$ cat src/rtl/ex_stage.sv
// ex_stage: MIPS execute stage with operand forwarding, ALU decode and the EX/MEM register.
// Define EX_MDU_EN to build the iterative HI/LO multiply unit and its stall logic.
module ex_stage (
    input  logic        clk,
    input  logic        rst,
    input  logic        RegWritein,
    input  logic        MemWritein,
    input  logic        MemReadin,
    input  logic        ALUsrcin,
    input  logic [1:0]  RegDstin,
    input  logic [1:0]  ALUopin,
    input  logic [1:0]  MemtoRegin,
    input  logic [5:0]  funcin,
    input  logic [4:0]  inst2521in,
    input  logic [4:0]  inst2016in,
    input  logic [4:0]  inst1511in,
    input  logic [31:0] pcp4in,
    input  logic [31:0] rdata1in,
    input  logic [31:0] rdata2in,
    input  logic [31:0] signexin,
    input  logic        exmem_RegWrite,
    input  logic        memwb_RegWrite,
    input  logic [4:0]  exmem_rd,
    input  logic [4:0]  memwb_rd,
    input  logic [31:0] exmem_aluout,
    input  logic [31:0] memwb_wdata,
    input  logic        flush,
    output logic        RegWriteout,
    output logic        MemWriteout,
    output logic        MemReadout,
    output logic [1:0]  MemtoRegout,
    output logic [31:0] aluout,
    output logic [31:0] wdataout,
    output logic [31:0] pcp4out,
    output logic [4:0]  rdout,
    output logic        zero,
    output logic        stall
);
    localparam logic [5:0] FN_ADD   = 6'b100000;
    localparam logic [5:0] FN_SUB   = 6'b100010;
    localparam logic [5:0] FN_AND   = 6'b100100;
    localparam logic [5:0] FN_OR    = 6'b100101;
    localparam logic [5:0] FN_SLT   = 6'b101010;
    localparam logic [5:0] FN_MULT  = 6'b011000;
    localparam logic [5:0] FN_MULTU = 6'b011001;
    localparam logic [5:0] FN_MFHI  = 6'b010000;
    localparam logic [5:0] FN_MFLO  = 6'b010010;

    typedef enum logic [3:0] {
        OP_NOP, OP_ADD, OP_SUB, OP_AND, OP_OR, OP_SLT,
        OP_MULT, OP_MULTU, OP_MFHI, OP_MFLO
    } alu_op_e;

    alu_op_e     op;
    logic [31:0] fwd_a, fwd_b, alu_b, alu_res;
    logic [4:0]  rd_sel;
    logic        reg_write_d, bubble, stall_w;

    logic        reg_write_q, mem_write_q, mem_read_q, zero_q;
    logic [1:0]  mem_to_reg_q;
    logic [31:0] alu_q, wdata_q, pcp4_q;
    logic [4:0]  rd_q;

`ifdef EX_MDU_EN
    typedef enum logic {MDU_IDLE, MDU_BUSY} mdu_state_e;
    mdu_state_e  state_q;
    logic [4:0]  cnt_q;
    logic [63:0] acc_q, mcand_q, acc_d, prod;
    logic [31:0] mplier_q, hi_q, lo_q, a_mag, b_mag;
    logic        neg_q, is_signed, mdu_op, issue;
`endif

    // EX/MEM beats MEM/WB; r0 is never forwarded.
    always_comb begin
        fwd_a = rdata1in;
        if (exmem_RegWrite && exmem_rd != 5'd0 && exmem_rd == inst2521in)
            fwd_a = exmem_aluout;
        else if (memwb_RegWrite && memwb_rd != 5'd0 && memwb_rd == inst2521in)
            fwd_a = memwb_wdata;
    end

    always_comb begin
        fwd_b = rdata2in;
        if (exmem_RegWrite && exmem_rd != 5'd0 && exmem_rd == inst2016in)
            fwd_b = exmem_aluout;
        else if (memwb_RegWrite && memwb_rd != 5'd0 && memwb_rd == inst2016in)
            fwd_b = memwb_wdata;
    end

    assign alu_b = ALUsrcin ? signexin : fwd_b;

    always_comb begin
        op = OP_NOP;
        case (ALUopin)
            2'b00:   op = OP_ADD;
            2'b01:   op = OP_SUB;
            2'b11:   op = OP_SLT;
            default: begin
                case (funcin)
                    FN_ADD:   op = OP_ADD;
                    FN_SUB:   op = OP_SUB;
                    FN_AND:   op = OP_AND;
                    FN_OR:    op = OP_OR;
                    FN_SLT:   op = OP_SLT;
`ifdef EX_MDU_EN
                    FN_MULT:  op = OP_MULT;
                    FN_MULTU: op = OP_MULTU;
                    FN_MFHI:  op = OP_MFHI;
                    FN_MFLO:  op = OP_MFLO;
`endif
                    default:  op = OP_NOP;
                endcase
            end
        endcase
    end

    always_comb begin
        alu_res = 32'd0;
        case (op)
            OP_ADD:  alu_res = fwd_a + alu_b;
            OP_SUB:  alu_res = fwd_a - alu_b;
            OP_AND:  alu_res = fwd_a & alu_b;
            OP_OR:   alu_res = fwd_a | alu_b;
            OP_SLT:  alu_res = {31'd0, $signed(fwd_a) < $signed(alu_b)};
`ifdef EX_MDU_EN
            OP_MFHI: alu_res = hi_q;
            OP_MFLO: alu_res = lo_q;
`endif
            default: alu_res = 32'd0;
        endcase
    end

    always_comb begin
        case (RegDstin)
            2'b00:   rd_sel = inst2016in;
            2'b01:   rd_sel = inst1511in;
            2'b10:   rd_sel = 5'd31;
            default: rd_sel = 5'd0;
        endcase
    end

    // Multiplies write only HI/LO, never the register file.
    assign reg_write_d = RegWritein && !(op inside {OP_NOP, OP_MULT, OP_MULTU});

`ifdef EX_MDU_EN
    assign mdu_op    = op inside {OP_MULT, OP_MULTU, OP_MFHI, OP_MFLO};
    assign stall_w   = (state_q == MDU_BUSY) && mdu_op;
    assign is_signed = (op == OP_MULT);
    assign issue     = (state_q == MDU_IDLE) && (op inside {OP_MULT, OP_MULTU}) && !flush;
    assign a_mag     = (is_signed && fwd_a[31]) ? -fwd_a : fwd_a;
    assign b_mag     = (is_signed && fwd_b[31]) ? -fwd_b : fwd_b;
    assign acc_d     = acc_q + (mplier_q[0] ? mcand_q : 64'd0);
    assign prod      = neg_q ? -acc_d : acc_d;

    // Unsigned shift-add on magnitudes; sign is reapplied on the final step.
    always_ff @(posedge clk or negedge rst) begin
        if (!rst) begin
            state_q  <= MDU_IDLE;
            cnt_q    <= 5'd0;
            acc_q    <= 64'd0;
            mcand_q  <= 64'd0;
            mplier_q <= 32'd0;
            neg_q    <= 1'b0;
            hi_q     <= 32'd0;
            lo_q     <= 32'd0;
        end else begin
            case (state_q)
                MDU_IDLE: begin
                    if (issue) begin
                        state_q  <= MDU_BUSY;
                        cnt_q    <= 5'd0;
                        acc_q    <= 64'd0;
                        mcand_q  <= {32'd0, a_mag};
                        mplier_q <= b_mag;
                        neg_q    <= is_signed && (fwd_a[31] ^ fwd_b[31]);
                    end
                end
                MDU_BUSY: begin
                    acc_q    <= acc_d;
                    mcand_q  <= mcand_q << 1;
                    mplier_q <= mplier_q >> 1;
                    cnt_q    <= cnt_q + 5'd1;
                    if (cnt_q == 5'd31) begin
                        state_q      <= MDU_IDLE;
                        {hi_q, lo_q} <= prod;
                    end
                end
                default: state_q <= MDU_IDLE;
            endcase
        end
    end
`else
    assign stall_w = 1'b0;
`endif

    assign bubble = flush || stall_w;

    always_ff @(posedge clk or negedge rst) begin
        if (!rst) begin
            reg_write_q  <= 1'b0;
            mem_write_q  <= 1'b0;
            mem_read_q   <= 1'b0;
            mem_to_reg_q <= 2'd0;
            alu_q        <= 32'd0;
            wdata_q      <= 32'd0;
            pcp4_q       <= 32'd0;
            rd_q         <= 5'd0;
            zero_q       <= 1'b0;
        end else begin
            reg_write_q  <= !bubble && reg_write_d;
            mem_write_q  <= !bubble && MemWritein;
            mem_read_q   <= !bubble && MemReadin;
            mem_to_reg_q <= bubble ? 2'd0 : MemtoRegin;
            alu_q        <= alu_res;
            wdata_q      <= fwd_b;
            pcp4_q       <= pcp4in;
            rd_q         <= rd_sel;
            zero_q       <= (alu_res == 32'd0);
        end
    end

    assign RegWriteout = reg_write_q;
    assign MemWriteout = mem_write_q;
    assign MemReadout  = mem_read_q;
    assign MemtoRegout = mem_to_reg_q;
    assign aluout      = alu_q;
    assign wdataout    = wdata_q;
    assign pcp4out     = pcp4_q;
    assign rdout       = rd_q;
    assign zero        = zero_q;
    assign stall       = stall_w;

endmodule

$ cat config.mk
export PLATFORM = asap7
export DESIGN_NAME = ex_stage
export DESIGN_NICKNAME = d
export VERILOG_FILES = /design/src/rtl/ex_stage.sv
export SDC_FILE = /design/constraint.sdc
export NUM_CORES = 1
export LEC_CHECK = 0
export BUFFER_PORTS_ARGS = -buffer_cell BUFx2_ASAP7_75t_R
export CORE_AREA = 1.5 1.5 24.4 17.8
export CORNER = TC
export CTS_CLUSTER_SIZE = 28
export DETAILED_ROUTE_END_ITERATION = 8
export DIE_AREA = 0 0 25.9 19.3
export PLACE_DENSITY = 0.74
export SLEW_MARGIN = 10
export SYNTH_ARGS = -nofsm -noshare
export SYNTH_HDL_FRONTEND = slang
export SYNTH_SLANG_ARGS = --single-unit
$ cat constraint.sdc
# times in ps, capacitances in fF
create_clock -name clk -period 1098 [get_ports clk]
set_input_delay 164.7 -clock clk [delete_from_list [all_inputs] [get_ports clk]]
set_output_delay 164.7 -clock clk [all_outputs]
set_load 5 [all_outputs]
==> flow_summary.yaml, run 1 <==
status:
  status: "complete, no violations"
synth:
  netlist_area_sq_um: 182
  synth_comb_area_leader: "compound AO/OA/AOI/OAI gates"
  yosys.area_share.simple: 0.219
  synthArstFlopShare: 1.00
  syn_area_per_cell_sq_um: 0.124
  yosys_most_used_dff: "DFFASRHQNx1"
  synth_xor_xnor_area_share: 0.0850
  synth-seq-area-share: 0.223
  synthAdderAreaFrac: 0.0387
  synth.distinct_cells: 52
  synth_cells: 1464
  synthesis.yosys.warnings: 1
  yosys_register_bits: 107
  synth-compound-area-share: 0.351
detailed_routing:
  wl_m2_um: 1920
  drt_iter0_drc: 416
  vias: 16753
  antenna_left: 0
  wl_per_cell_um: 2.93
  wl_m3_um: 2550
  drc: 0
  firstDrtPassIters: 4
  vias_per_cell: 8.47
  m4_length_um: 867
  wirelength_um: 5800
timing:
  fin_crit_ps: 985
  hold_ws_ps: 101
  fin_crit_sh: 0.897
  worst_pin_slew_ps: 243
  rsz0062_at_grt: "false"
  setup_tns_ps: 0
  fmax_mhz: 1020
  setup_viol: 0
  maxSlewHeadroom: 0.241
  fin_ws_ps: 113
  hold_violations: 0
  drv_slew: 0
placed_design:
  dp_hpwl_um: 4790
  portBuffers: 344
  gp_congestion: 0.613
  preCtsSetupSlack_ps: 67.8
  place_area_sq_um: 209
critical_path:
  cp_slowest_cell: "NOR2x2"
  cp_max_fo: 33
  setup.worst_path.end_class: "register"
  crit_type: "primary input to register"
  cp.required_ps: 1141
  crit_chain: "BUFx2, OR5x1, NAND2x2, NOR2x2, AOI211x1, OA21x2, XNOR2x2, OR4x1, OR3x1, AO21x1, NAND2x1, AOI21x1, MAJx2, MAJx2, FAx1, NOR2x1, AO21x1, OR5x1, NOR3x1, AND4x1, AND5x1, AND3x2"
  cp.arrival_ps: 1028
  critPathMaxStageDelay_ps: 81
  startpoint_type: "primary input"
finish:
  final_common_cell: "BUFx2"
  areaGrowthSynthToFinish_pct: 16.9
  final_cell_area_sq_um: 213
  final_nets: 2095
  final_core_utilization: 0.584
  insertedDiodeCount: 0
  final_cell_mix: "343 x BUFx2, 183 x INVx1, 138 x AO21x1"
  fillCellCount: 2020
  drive_gt1_frac: 0.450
hold_path:
  hold_path.class: "primary input to register"
global_routing:
  m3_usage: 0.253
  grt_max_degree: 67
  busiest_layer: "M2"
  grt_pass1_vias: 14643
  gr-usage-all-layers: 0.134
  grt_util_m2: 0.298
  grt_pass1_wl_um: 8430
  grt.overflow.total: 0
  gr-usage-m4: 0.0538
power:
  p_clk_frac: 0.177
  power.share.combinational: 0.588
  power.leakage_nw: 150
  switchingPower_w: 0.000217
  pwr-share-seq: 0.235
  ir_drop_mv: 1.01
  power.internal_w: 0.000268
  switching_share: 0.447
  p_per_area_nw_per_um2: 2280
clock_tree:
  htreeDepth: 3
  post-cts-setup-buffer-count: 0
  clock-sinks: 107
  tritoncts: "built"
  clkTransAtPathRegs_ps: 25
  numCtsBuffers: 9
  ctsHoldBuffers: 0
  root_buffer: "BUFx8"
  cts_resized: 0
  clk_path_buf_depth: 2
floorplan:
  coreArea_sq_um: 364
  io_pins: 346
  rows: 59
  die_y_um: 19.3
  die_w_um: 25.9
  fp.dieArea_sq_um: 500
  initial_utilization: 0.500
flow_run:
  max-cap-violations: 0
-- state kept, by name, summed over array words and instances (netlist names), 2 cells and up --
register / count
aluout: 32
pcp4out: 32
wdataout: 32
MemtoRegout: 2
rdout: 5
-- final timing paths --
kind,depth (start not counted),from,to,slack [ps]
max in group asynchronous,2,rst,wdataout[12],828
min in group asynchronous,1,rst,aluout[30],105
worst min-delay path,1,pcp4in[19],pcp4out[19],101
worst max-delay path,22,exmem_rd[0],zero,113
-- critical path, delay by kind of cell --
kind	cells	cell delay [ps]
AO/OA/AOI/OAI	5	186
adder cells (fa/ha/maj)	3	104
AND/OR/NAND/NOR	12	495
XOR/XNOR	1	44
buffers and inverters	1	21
-- layout make-up --
cell class                      count  area (sq um)  area share
Multi-Input combinational cell   1087           126       0.594
Sequential cell                   107          40.6       0.191
Timing Repair Buffer              357          26.2       0.123
Inverter                          184          8.09      0.0381
Tie cell                          108          4.72      0.0222
Tap cell                          118          3.44      0.0162
Clock inverter                      7          1.74     0.00816
Clock buffer                        9          1.57     0.00741
-- routing by layer --
layer | up-vias | share of wire
M7 | - | 0
M6 | 0 | 0
M5 | 2 | 0.079
M4 | 307 | 0.15
M3 | 1566 | 0.44
M2 | 8903 | 0.33
M1 | 5975 | -
-- cell usage after synthesis, drive strengths merged (33+ instances only) --
cell / count / area [sq um]
AND3: 75 / 6.58
OA21: 93 / 9.49
OR3: 46 / 4.02
INV: 184 / 8.09
MAJ: 49 / 6.43
AO221: 38 / 5.54
OA211: 34 / 3.97
NAND2: 48 / 4.32
AO21: 139 / 12.2
OAI21: 37 / 4.32
AND2: 104 / 9.16
AND4: 36 / 3.67
DFFASRHQN: 107 / 40.6
XNOR2: 71 / 11.4
AO22: 33 / 4.37
BUF: 84 / 6.85
-- power by group through the flow --
stage          Clock [W]  Sequential [W]  Combinational, W
4_1_cts        0.0000870        0.000114          0.000284
2_1_floorplan          0        0.000116          0.000224
3_5_place_dp           0        0.000117          0.000283
3_3_place_gp           0        0.000117          0.000282
6_report       0.0000859        0.000114          0.000285
5_1_grt        0.0000901        0.000114          0.000295
-- stage by stage --
stage | std cells | total power [W]
after floorplan | 1570 | 0.000340
after global placement | 1961 | 0.000398
after detailed placement | 1961 | 0.000400
after CTS | 1977 | 0.000485
after global routing | 1977 | 0.000500
final | 1977 | 0.000485
-- kinds of logic (layout without fill, tap and decap cells) --
logic type | after synthesis | after routing
buffers and inverters | 268 | 557
adder cells (fa/ha/maj) | 52 | 52
XOR/XNOR | 96 | 96
AND/OR/NAND/NOR | 423 | 423
other | 2 | 108
AO/OA/AOI/OAI | 516 | 516
flip-flops | 107 | 107
Power figures use the tool's default switching activity.
==> run 2, diff against run 1 <==
--- a/config.mk
+++ b/config.mk
@@ -11,7 +11,7 @@
 export CTS_CLUSTER_SIZE = 28
 export DETAILED_ROUTE_END_ITERATION = 8
 export DIE_AREA = 0 0 25.9 19.3
-export PLACE_DENSITY = 0.74
+export PLACE_DENSITY = 0.78
 export SLEW_MARGIN = 10
 export SYNTH_ARGS = -nofsm -noshare
 export SYNTH_HDL_FRONTEND = slang
==> flow_summary.yaml, run 2 (synthesized netlist as in run 1, its figures left out) <==
finish:
  final_common_cell: "BUFx2"
  areaGrowthSynthToFinish_pct: 17.1
  drive_gt1_frac: 0.451
  final_cell_mix: "343 x BUFx2, 183 x INVx1, 138 x AO21x1"
  final_nets: 2097
  insertedDiodeCount: 0
  fillCellCount: 1956
critical_path:
  cp_slowest_cell: "NOR2x2"
  cp.required_ps: 1140
  startpoint_type: "primary input"
  cp.arrival_ps: 1034
  crit_type: "primary input to register"
  cp_max_fo: 35
  critPathMaxStageDelay_ps: 85
  setup.worst_path.end_class: "register"
  crit_chain: "BUFx2, OR5x1, NAND2x2, NOR2x2, AOI211x1, OA21x2, XNOR2x2, OR4x1, OR3x1, AO21x1, NAND2x1, AOI21x1, MAJx2, MAJx2, FAx1, NOR2x1, AO21x1, OR5x1, NOR3x1, AND4x1, AND5x1, AND3x2"
detailed_routing:
  firstDrtPassIters: 4
  wl_per_cell_um: 2.93
  drc: 0
  antenna_left: 0
  drt_iter0_drc: 544
  vias_per_cell: 8.44
  wirelength_um: 5790
  vias: 16700
floorplan:
  fp.dieArea_sq_um: 500
  io_pins: 346
  die_w_um: 25.9
  rows: 59
  coreArea_sq_um: 364
  initial_utilization: 0.500
  die_y_um: 19.3
placed_design:
  portBuffers: 344
  preCtsSetupSlack_ps: 59.9
  dp_hpwl_um: 4810
  gp_congestion: 0.636
clock_tree:
  htreeDepth: 3
  post-cts-setup-buffer-count: 0
  numCtsBuffers: 9
  tritoncts: "built"
  clock-sinks: 107
  cts_resized: 0
  clkTransAtPathRegs_ps: 27
  ctsHoldBuffers: 0
  clk_path_buf_depth: 2
  root_buffer: "BUFx8"
timing:
  hold_violations: 0
  fin_crit_sh: 0.904
  setup_tns_ps: 0
  fin_ws_ps: 106
  maxSlewHeadroom: 0.317
  rsz0062_at_grt: "false"
  drv_slew: 0
  worst_pin_slew_ps: 219
  fmax_mhz: 1010
  setup_viol: 0
  fin_crit_ps: 992
power:
  power.leakage_nw: 150
  ir_drop_mv: 0.900
  p_per_area_nw_per_um2: 2280
global_routing:
  grt_pass1_wl_um: 8390
  grt_max_degree: 67
  gr-usage-all-layers: 0.134
  grt_pass1_vias: 14869
  grt.overflow.total: 0
hold_path:
  hold_path.class: "primary input to register"
flow_run:
  max-cap-violations: 0
status:
  status: "complete, no violations"
[run 2: cell type report]
| type | count | area (sq um) | area share |
|---|---|---|---|
| clock buffers | 9 | 1.57 | 0.00740 |
| clock inverters | 7 | 1.78 | 0.00836 |
| inverters | 184 | 8.09 | 0.0380 |
| multi-input cells | 1087 | 126 | 0.593 |
| flip-flops and latches | 107 | 40.6 | 0.191 |
| well taps | 118 | 3.44 | 0.0162 |
| tie cells | 108 | 4.72 | 0.0222 |
| repair buffers | 359 | 26.5 | 0.124 |
[run 2: through the flow]
stage | cells | total power (W) | cell area [sq um] | util | hold slack (ps)
floorplan | 1570 | 0.000340 | 186 | - | 144
global placement | 1963 | 0.000398 | 210 | 0.576 | 170
detailed placement | 1963 | 0.000400 | 210 | 0.576 | 170
CTS | 1979 | 0.000484 | 213 | 0.585 | 99.3
global route | 1979 | 0.000500 | 213 | 0.585 | 93.7
finish | 1979 | 0.000485 | 213 | 0.585 | 99.3
[run 2: power breakdown]
group	internal, W	leakage [nW]	total, W	switching, W
registers	0.000110	18.8	0.000114	0.00000403
clock network	0.0000343	3.54	0.0000851	0.0000508
logic	0.000124	128	0.000286	0.000161
[run 2: path summary, 6_finish.rpt]
check | start | to | slack [ps] | cells past startpoint
worst max-delay path | exmem_rd[0] | zero | 106 | 22
worst min-delay path | pcp4in[25] | pcp4out[25] | 99 | 1
max in group asynchronous | rst | wdataout[12] | 861 | 2
min in group asynchronous | rst | aluout[28] | 109 | 1
[run 2: critical path, delay by kind of cell]
family / cells / cell delay, ps
fa+ha+maj: 3 / 97
compound gates: 5 / 186
simple gates: 12 / 506
buf+inv: 1 / 22
xor+xnor: 1 / 44
[run 2: layer usage]
layer,track usage,up-vias,wire [um],part of all wire
M7,0,-,0,0
M2,0.288,8760,1810,0.31
M1,-,5980,-,-
M5,0.0534,6,449,0.078
M6,0,0,0,0
M4,0.0591,309,951,0.16
M3,0.256,1645,2580,0.45
